<file path="config.mk">
export PLATFORM = asap7
export DESIGN_NAME = display_scan_driver
export DESIGN_NICKNAME = d
export VERILOG_FILES = /design/src/rtl/display_scan_driver.sv
export SDC_FILE = /design/constraint.sdc
export NUM_CORES = 1
export LEC_CHECK = 0
export ABC_CLOCK_PERIOD_IN_PS = 200
export BUFFER_PORTS_ARGS = -buffer_cell BUFx2_ASAP7_75t_R
export CORE_MARGIN = 2.5
export CORE_UTILIZATION = 50
export CORNER = BC
export CTS_CLUSTER_DIAMETER = 20
export CTS_CLUSTER_SIZE = 14
export DETAILED_ROUTE_END_ITERATION = 8
export PLACE_DENSITY = 0.83
export SYNTH_ARGS = -nofsm -noshare
export SYNTH_HDL_FRONTEND = slang
export SYNTH_SLANG_ARGS = --single-unit
</file>
<file path="constraint.sdc">
# times in ps, capacitances in fF
create_clock -name clk -period 200 [get_ports clk]
set_input_delay 20 -clock clk [delete_from_list [all_inputs] [get_ports clk]]
set_output_delay 20 -clock clk [all_outputs]
set_load 2 [all_outputs]
</file>
<file path="src/rtl/display_scan_driver.sv">
// Multiplexed 4-digit 7-segment scan driver for an HH:MM clock display.
// Adds anti-ghosting blanking, edit-digit blinking, colon control and a beeping buzzer.
module display_scan_driver #(
    parameter int SCAN_DIV     = 4,
    parameter int BLINK_FRAMES = 64
) (
    input  logic       clk,
    input  logic       rst,
    input  logic [1:0] tens_hours,
    input  logic [3:0] units_hours,
    input  logic [2:0] tens_minutes,
    input  logic [3:0] units_minutes,
    input  logic       setting_mode_en,
    input  logic       alarm_mode_en,
    input  logic [1:0] setting_digit,
    input  logic       alarm_sound,
    output logic [6:0] seg_n,
    output logic [3:0] an_n,
    output logic       dp_n,
    output logic       buzzer
);

    localparam int CW = $clog2(SCAN_DIV);
    localparam int FW = (BLINK_FRAMES > 1) ? $clog2(BLINK_FRAMES) : 1;

    logic [CW-1:0]   r_cnt;
    logic [1:0]      r_idx;
    logic [FW-1:0]   r_frame;
    logic            r_blink;
    logic [3:0][3:0] r_shadow;

    logic       w_slot_end;
    logic       w_frame_end;
    logic       w_frame_wrap;
    logic       w_mode;
    logic       w_blank;
    logic       w_dp_slot;
    logic [3:0] w_digit;
    logic [6:0] w_seg;
    logic [3:0] w_an;
    logic       w_dp;
    logic       w_buzz;

    function automatic logic [6:0] seg_decode(input logic [3:0] d);
        case (d)
            4'd0:    seg_decode = 7'h40;
            4'd1:    seg_decode = 7'h79;
            4'd2:    seg_decode = 7'h24;
            4'd3:    seg_decode = 7'h30;
            4'd4:    seg_decode = 7'h19;
            4'd5:    seg_decode = 7'h12;
            4'd6:    seg_decode = 7'h02;
            4'd7:    seg_decode = 7'h78;
            4'd8:    seg_decode = 7'h00;
            4'd9:    seg_decode = 7'h10;
            default: seg_decode = 7'h3F;
        endcase
    endfunction

    assign w_slot_end   = (r_cnt == CW'(SCAN_DIV - 1));
    assign w_frame_end  = w_slot_end && (r_idx == 2'd3);
    assign w_frame_wrap = (r_frame == FW'(BLINK_FRAMES - 1));
    assign w_mode       = setting_mode_en | alarm_mode_en;

    // First cycle of each slot is dark so the previous digit cannot ghost into the next anode.
    assign w_blank   = (r_cnt == '0) || (w_mode && r_blink && (r_idx == setting_digit));
    assign w_dp_slot = (r_idx == 2'd1) && (r_cnt != '0);
    assign w_digit   = r_shadow[r_idx];

    always_comb begin
        w_an = 4'b1111;
        case (r_idx)
            2'd0: w_an = 4'b0111;
            2'd1: w_an = 4'b1011;
            2'd2: w_an = 4'b1101;
            2'd3: w_an = 4'b1110;
            default: w_an = 4'b1111;
        endcase
        w_seg = seg_decode(w_digit);
        if (w_blank) begin
            w_an  = 4'b1111;
            w_seg = 7'h7F;
        end
    end

    // Colon stays lit during editing, even while the edited digit is blinked off.
    assign w_dp   = w_dp_slot ? (w_mode ? 1'b0 : r_blink) : 1'b1;
    assign w_buzz = alarm_sound & ~r_blink & ~w_mode;

    always_ff @(posedge clk) begin
        if (rst) begin
            r_cnt    <= '0;
            r_idx    <= 2'd0;
            r_frame  <= '0;
            r_blink  <= 1'b0;
            r_shadow <= '0;
            an_n     <= 4'b1111;
            seg_n    <= 7'h7F;
            dp_n     <= 1'b1;
            buzzer   <= 1'b0;
        end else begin
            r_cnt <= w_slot_end ? '0 : r_cnt + 1'b1;
            if (w_slot_end)
                r_idx <= r_idx + 2'd1;
            if (w_frame_end) begin
                r_shadow[0] <= {2'b00, tens_hours};
                r_shadow[1] <= units_hours;
                r_shadow[2] <= {1'b0, tens_minutes};
                r_shadow[3] <= units_minutes;
                if (w_frame_wrap) begin
                    r_frame <= '0;
                    r_blink <= ~r_blink;
                end else begin
                    r_frame <= r_frame + 1'b1;
                end
            end
            an_n   <= w_an;
            seg_n  <= w_seg;
            dp_n   <= w_dp;
            buzzer <= w_buzz;
        end
    end

endmodule
</file>
[Word-level counts from Yosys, hierarchy flattened]
Memories as Yosys holds them, arrays and structs flattened. A register that Yosys moved wholly into a read port is not among the register bits.
Index checks and enable logic that the tools add are counted.
Storage, ports and cells
  output and inout bits: 13
  memories: 1
  word-level logic and storage cells: 45
  register bits after elaboration: 30
  bits of input ports: 20
  ROM bits: 112
Memories
  (name not given): words 16, width 7, read ports 1, clocked after memory_dff 1, write ports 0, RTL line 45  | case (d)
Cells by class
  equality and inequality tests: 6
  add/subtract/negate cells: 3
  mux-type cells: 5
  reduce and logical (&&, ||, !) cells: 12
  magnitude comparators: 1
  bitwise logic cells: 6
Operator list (count)
  case mux 4 bit (4 select lines): 1
  binary-select mux 4 bit (select 2 bit): 1
  adder 6 x 1 -> 6 bit, second input constant: 1
  == test 2 bit, second input constant: 3
  == test 6 bit, second input constant: 1
  two-way mux 6 bit: 1
  OR reduction 2 bit: 3
  adder 2 x 1 -> 2 bit, second input constant: 2
  logical AND 1 bit: 4
  logical NOT 2 bit: 2
  two-way mux 4 bit: 1
  < comparator 2 x 3 -> 1 bit, second input constant: 1
  inverter 1 bit: 3
  bitwise AND 1 bit: 2
  == test 2 x 1 -> 1 bit, second input constant: 1
  == test 2 bit: 1
  AND reduction 2 bit: 1
  nonzero test 2 bit: 1
  logical OR 1 bit: 1
  two-way mux 1 bit: 1
  OR 1 bit: 1

[Longest topological paths before layout]
Gate-level depths: netlist of run 1.
  word-level depth: 5
  mapped depth: 6

[Worst setup path after synthesis of run 1]
No wires, ideal clock.
  kind: reg-to-reg
  start: register r_cnt[0]
  end: register r_blink
  setup slack: -5.5 ps
  path buffers: 0
  arrival: 190.5 ps
  cell stages (with the launch flop): 6
  period minus slack after synthesis: 205.5 ps
  cell sequence: DFFHQNx1 OR4x1 OR5x1 OR3x1 XOR2x2 AND2x2
On the way
  word-level cells in the longest chain between the ends: 3
Ends and longest elaborated chain
  start: declaration: RTL line 26  | logic [CW-1:0] r_cnt;
  start signal: assignment: RTL line 102  | r_cnt <= w_slot_end ? '0 : r_cnt + 1'b1;
  == test 2 bit: RTL line 60  | assign w_slot_end = (r_cnt == CW'(SCAN_DIV - 1));
  logical AND 1 bit: RTL line 61  | assign w_frame_end = w_slot_end && (r_idx == 2'd3);
  AND reduction 2 bit (no line)
  end signal: assignment: RTL line 112  | r_blink <= ~r_blink;
  end: declaration: RTL line 29  | logic r_blink;
No other way between the ends.
A chain may end at the register's enable or synchronous reset.

[Worst setup path in the final report of run 1]
  start: register r_idx[0]
  end: register seg_n[3]
On the way
  word-level cells in the longest chain between the ends: 4
  elaborated cells between the ends (all ways): 6
  classes of those cells: eq/ne (1); mux (2); reduce/logical (3)
Ends and longest elaborated chain
  start: declaration: RTL line 27  | logic [1:0] r_idx;
  start signal: assignment: RTL line 104  | r_idx <= r_idx + 2'd1;
  == test 2 bit: RTL line 66  | assign w_blank = (r_cnt == '0) || (w_mode && r_blink && (r_idx == setting_digit));
  logical AND 1 bit: RTL line 66
  logical OR 1 bit: RTL line 66
  OR reduction 2 bit (no line)
  end: declaration: RTL line 17  | output logic [6:0] seg_n,
Several ways; a longest one is shown, not always the timed one. The select of a mux whose other input is x is not followed.

==> results of run 1 <==
-- placed cells by master (no fill, tap or decap), types with 5 or more instances in the layout --
cell type,count
NAND2x1,23
AND2x2,11
DFFHQNx1,36
AO21x1,8
AND3x1,7
INVx1,19
BUFx2,53
OR3x1,11
OA211x2,15
AO211x2,5
BUFx3,13
-- through the flow --
stage / total power (uW) / util
floorplan: 344.8 / -
detailed placement: 366.8 / 0.6131
finish: 510.0 / 0.6519
global route: 525.0 / 0.6519
global placement: 366.2 / 0.6131
CTS: 512.7 / 0.6516
-- flip-flops by register name, summed over array words and instances (netlist names) --
register  cells
r_idx         2
r_cnt         2
buzzer        1
seg_n         7
dp_n          1
r_blink       1
r_shadow     13
r_frame       6
an_n          4
-- power by group through the flow --
stage / Sequential (uW) / Combinational (uW) / Clock, uW
floorplan: 303 / 41.6 / 0
global placement: 302 / 64.6 / 0
detailed placement: 302 / 65.1 / 0
CTS: 291 / 71.6 / 151
global route: 291 / 74.8 / 159
finish: 291 / 71.2 / 148
-- cell families (layout without fill, tap and decap cells) --
group	after synthesis	in the layout	share of synthesized area
AO/OA/AOI/OAI	42	42	0.2293
AND/OR/NAND/NOR	61	61	0.2227
XOR/XNOR	6	6	0.03940
flip-flops	37	37	0.4418
buffers and inverters	30	89	0.06687
-- synth_stat cells (all sizes together) --
cell type / number / area share
DFFHQN: 37 / 0.44
NAND2: 23 / 0.082
INV: 20 / 0.036
OA211: 15 / 0.072
AND2: 11 / 0.039
OR3: 11 / 0.039
BUF: 10 / 0.031
AO21: 8 / 0.029
AND3: 7 / 0.025
AO211: 5 / 0.048
AOI211: 4 / 0.029
OAI21: 4 / 0.019
XOR2: 4 / 0.026
OR4: 3 / 0.013
AND4: 2 / 0.0084
AO221: 2 / 0.012
NOR2: 2 / 0.0072
XNOR2: 2 / 0.013
AO222: 1 / 0.0072
AO22: 1 / 0.0054
AOI21: 1 / 0.0048
OA21: 1 / 0.0042
OR2: 1 / 0.0036
OR5: 1 / 0.0048
-- final cells by class --
| class | count | area (sq um) | share of cell area |
|---|---|---|---|
| clock buffers | 5 | 0.3645 | 0.01198 |
| clock inverters | 3 | 0.2624 | 0.008629 |
| repair buffers | 61 | 4.636 | 0.1524 |
| well taps | 50 | 1.458 | 0.04794 |
| flip-flops and latches | 37 | 10.80 | 0.3552 |
| inverters | 20 | 0.8894 | 0.02924 |
| multi-input cells | 109 | 12.00 | 0.3945 |
-- final timing paths --
path	endpoint	startpoint	depth (start not counted)	slack, ps
worst max-delay path	seg_n[3]	r_idx[0]	6	11
worst min-delay path	buzzer	alarm_mode_en	4	10
worst max register to register	seg_n[3]	r_idx[0]	6	11
worst min register to register	r_frame[5]	r_frame[5]	2	46
-- metal layers --
metal	vias to the layer above	track usage	wire, um
M6	0	0	0
M2	838	0.07614	166
M3	61	0.06371	182
M5	0	0.01627	25
M1	718	-	-
M4	17	0.02351	41
M7	-	0	0
-- what timing repair did --
| item | in CTS | in global routing |
|---|---|---|
| gates resized for setup | 0 | 1 |
| endpoints found under the setup margin | 0 | 2 |
| hold buffers | 16 | 0 |
| endpoints found under the hold margin | 14 | 0 |
-- critical path: stages, from the launching register on --
cell      delay (ps)
DFFHQNx1          50
BUFx3             21
AND2x2            18
AOI211x1          12
OR4x1             42
AO21x1            24
AO221x1           21
==> impl_metrics.py, run 1 <==
metrics = {
    "status": {
        "outcome": "completed",
    },
    "timing": {
        "slew_headroom": 0.6757,
        "grt_setup_unrepaired": "false",
        "fin_ws_ps": 10.58,
        "fin_worst_skew_ps": 3.122,
        "whs_ps": 10.26,
        "period_share": 0.9471,
        "setup_tns_ps": 0,
        "tightest_slew_ps": 103.8,
        "fin_crit_ps": 189.4,
        "hold_viol": 0,
        "max_freq_mhz": 5279,
        "finalSetupViolations": 0,
        "drv_slew": 0,
    },
    "cts": {
        "cts_buffers": 5,
        "cts_post_setup_buffers_inserted": 0,
        "htreeDepth": 2,
        "cts_tree": "built",
        "clk-insertion-delay-late_ps": 39,
        "clk_path_buf_depth": 2,
        "clock-sinks": 37,
        "root_buffer": "BUFx2",
        "path_clk_slew_ps": 28,
    },
    "pwr": {
        "power_density_mw_per_mm2": 16770,
        "p_switching_uw": 138.8,
        "p_clk_frac": 0.291,
        "sw_frac_of_total": 0.2721,
        "p_int_uw": 371.2,
        "power.leakage_uw": 0.01948,
        "power_frac_comb": 0.140,
        "seq_power_share": 0.570,
        "ir_drop_uv": 4210,
    },
    "route": {
        "vias_per_cell": 5.733,
        "wl_per_cell_um": 1.456,
        "ant_nets": 0,
        "dr.pass1.iters": 2,
        "vias": 1634,
        "drtIter0Drc": 51,
        "finalWirelength_um": 415,
        "remaining_drc_errors": 0,
    },
    "cells_and_area": {
        "fill_cells": 243,
        "fin_nets": 254,
        "layout-drive-gt1-share": 0.4723,
        "instances_no_fill": 285,
        "diodes": 0,
        "syn2layout_area_growth_pct": 24.53,
        "stdcell_area_sq_um": 30.41,
    },
    "floorplanning": {
        "die_y_um": 11.99,
        "io_pins": 33,
        "rows": 25,
        "core_area_sq_um": 46.66,
        "initial_core_util": 0.5234,
        "die_w_um": 11.99,
        "dieArea_sq_um": 143.7,
    },
    "critical_path": {
        "end_kind": "flip-flop",
        "crit_path_start_kind": "flip-flop",
        "required_ps": 239,
        "cp.arrival_ps": 228,
        "path_class": "reg -> reg",
        "cp_max_fo": 6,
    },
    "logic_synthesis": {
        "syn_inst": 176,
        "synth_area_per_cell_sq_um": 0.1388,
        "syn-cell-area_sq_um": 24.42,
        "ys_warn_count": 1,
        "syn_nets": 196,
        "ys_ff_latch": 37,
        "ys_seq_area_frac": 0.4418,
        "synth_cell_types": 25,
    },
    "global_route": {
        "grt_max_degree": 26,
        "grt_remaining_overflow": 0,
        "grt_pass1_wl_um": 712,
        "grt_pass1_vias": 1570,
        "grt_usage": 0.03652,
    },
    "placed_design": {
        "numPortBuffers": 32,
        "place_ws_ps": 0.2953,
        "dpl_cell_area_sq_um": 28.61,
        "placed_cells": 261,
        "globalplace.congestion": 0.4700,
        "hpwl_um": 320.8,
    },
    "hold_path": {
        "hold_path_class": "in -> reg",
    },
    "run": {
        "drv_cap": 0,
    },
}
(Power assumes the default switching activity.)
==> inputs of run 2 (changes only) <==
CORE_ASPECT_RATIO = 0.5   (was unset)
CORE_MARGIN = 1   (was 2.5)
CTS_CLUSTER_SIZE = unset   (was 14)
==> impl_metrics.py, run 2 (synthesis gave the netlist of run 1 again) <==
metrics = {
    "run": {
        "drv_cap": 0,
    },
    "cells_and_area": {
        "diodes": 0,
        "syn2layout_area_growth_pct": 23.28,
        "final_core_util": 0.6303,
        "fin_nets": 255,
        "final_cell_mix": "BUFx2 (55), DFFHQNx1 (36), NAND2x1 (23)",
        "layout_commonest_cell": "BUFx2",
        "top_register": "r_shadow",
        "top_regs": "r_shadow: 13 flops, seg_n: 7 flops, r_frame: 6 flops",
        "largest_reg_flops": 13,
        "layout-drive-gt1-share": 0.4703,
        "instances_no_fill": 272,
    },
    "route": {
        "vias": 1710,
        "remaining_drc_errors": 0,
        "drtIter0Drc": 84,
        "wl_m2_um": 156,
        "wl_m3_um": 203,
        "finalWirelength_um": 415,
        "dr.pass1.iters": 4,
        "ant_nets": 0,
        "wl_per_cell_um": 1.526,
        "m4_length_um": 24,
        "vias_per_cell": 6.287,
    },
    "timing": {
        "period_share": 0.9589,
        "fin_ws_ps": 8.223,
        "fin_worst_skew_ps": 2.542,
        "slew_headroom": 0.6598,
        "tightest_slew_ps": 108.9,
        "fin_crit_ps": 191.8,
        "grt_setup_unrepaired": "false",
        "hold_viol": 0,
        "setup_tns_ps": 0,
        "drv_slew": 0,
        "whs_ps": 11.33,
        "max_freq_mhz": 5214,
        "finalSetupViolations": 0,
    },
    "cts": {
        "cts_tree": "built",
        "path_clk_slew_ps": 23,
        "root_buffer": "BUFx2",
        "htreeDepth": 2,
        "clk-insertion-delay-late_ps": 38,
        "clk_path_buf_depth": 2,
        "clock-sinks": 37,
        "cts_buffers": 5,
    },
    "floorplanning": {
        "die_y_um": 6.942,
        "rows": 18,
        "initial_core_util": 0.5113,
        "dieArea_sq_um": 82.49,
        "core_area_sq_um": 47.76,
        "die_w_um": 11.88,
        "io_pins": 33,
    },
    "global_route": {
        "grt_pass1_wl_um": 701,
        "grt_max_degree": 26,
        "grt_pass1_vias": 1745,
        "grt_usage": 0.06589,
        "grt_remaining_overflow": 0,
    },
    "status": {
        "outcome": "completed",
    },
    "critical_path": {
        "rr_startpoint": "r_idx[0]",
        "cp_max_fo": 8,
        "r2r_cells": 5,
        "cp.arrival_ps": 230,
        "crit_start": "r_idx[0]",
        "regToRegSetupSlack_ps": 8,
        "crit_path_start_kind": "flip-flop",
        "r2r_end": "seg_n[3]",
        "path_class": "reg -> reg",
        "required_ps": 239,
        "end_kind": "flip-flop",
    },
    "pwr": {
        "p_switching_uw": 123.2,
        "sw_frac_of_total": 0.2454,
        "power.leakage_uw": 0.01972,
        "seq_power_share": 0.578,
        "p_clk_frac": 0.279,
        "power_density_mw_per_mm2": 16680,
        "p_int_uw": 378.9,
        "power_frac_comb": 0.143,
        "ir_drop_uv": 5383,
    },
    "placed_design": {
        "place_ws_ps": 4.894,
        "hpwl_um": 307.1,
        "globalplace.congestion": 0.5377,
        "numPortBuffers": 32,
        "placed_cells": 249,
    },
    "hold_path": {
        "whs_endpoint": "buzzer",
        "hold_path_class": "in -> reg",
        "min-delay-start": "alarm_mode_en",
        "min_path_cells": 4,
    },
}
-- run 2: worst max path at each step --
stage                     endpoint
after floorplan            r_blink
after global placement    seg_n[5]
after detailed placement  seg_n[3]
after CTS                 seg_n[3]
after global routing      seg_n[3]
final                     seg_n[3]
-- run 2: layer usage --
layer,part of all wire,track usage
M6,0,0
M5,0.072,0.03963
M3,0.49,0.1301
M4,0.058,0.02522
M2,0.38,0.1301
M7,0,0
-- run 2: critical path, cell delays in order (launching register included) --
cell      delay (ps)
DFFHQNx1          47
INVx1             30
AOI211x1          27
OR4x1             42
AO21x1            24
AO221x1           21
-- run 2: power groups by stage --
| stage | clock (uW) | combinational, uW | sequential (uW) |
|---|---|---|---|
| 2_1_floorplan | 0 | 41.6 | 303 |
| 3_3_place_gp | 0 | 64.3 | 302 |
| 3_5_place_dp | 0 | 65.3 | 302 |
| 4_1_cts | 142 | 71.7 | 290 |
| 5_1_grt | 151 | 74.6 | 291 |
| 6_report | 140 | 71.6 | 290 |
-- run 2: final cells by class --
type                       instances  area [sq um]
clock buffer                       8        0.5832
multi-input combinational        109         12.00
timing repair buffer              62         4.797
sequential                        37         10.80
inverter                          20        0.8748
fill                             244         17.66
tap                               36         1.050
-- run 2: what timing repair did --
item                      in CTS  in global routing
hold endpoints to repair      14                  0
resized for setup              0                  0
hold buffers                  15                  0
setup buffers                  0                  0
-- run 2: stage by stage --
step                total power [uW]  area [sq um]
floorplan                      344.8         24.44
global placement               365.9         28.43
detailed placement             367.1         28.43
CTS                            503.7         30.11
global route                   515.9         30.11
finish                         502.1         30.11
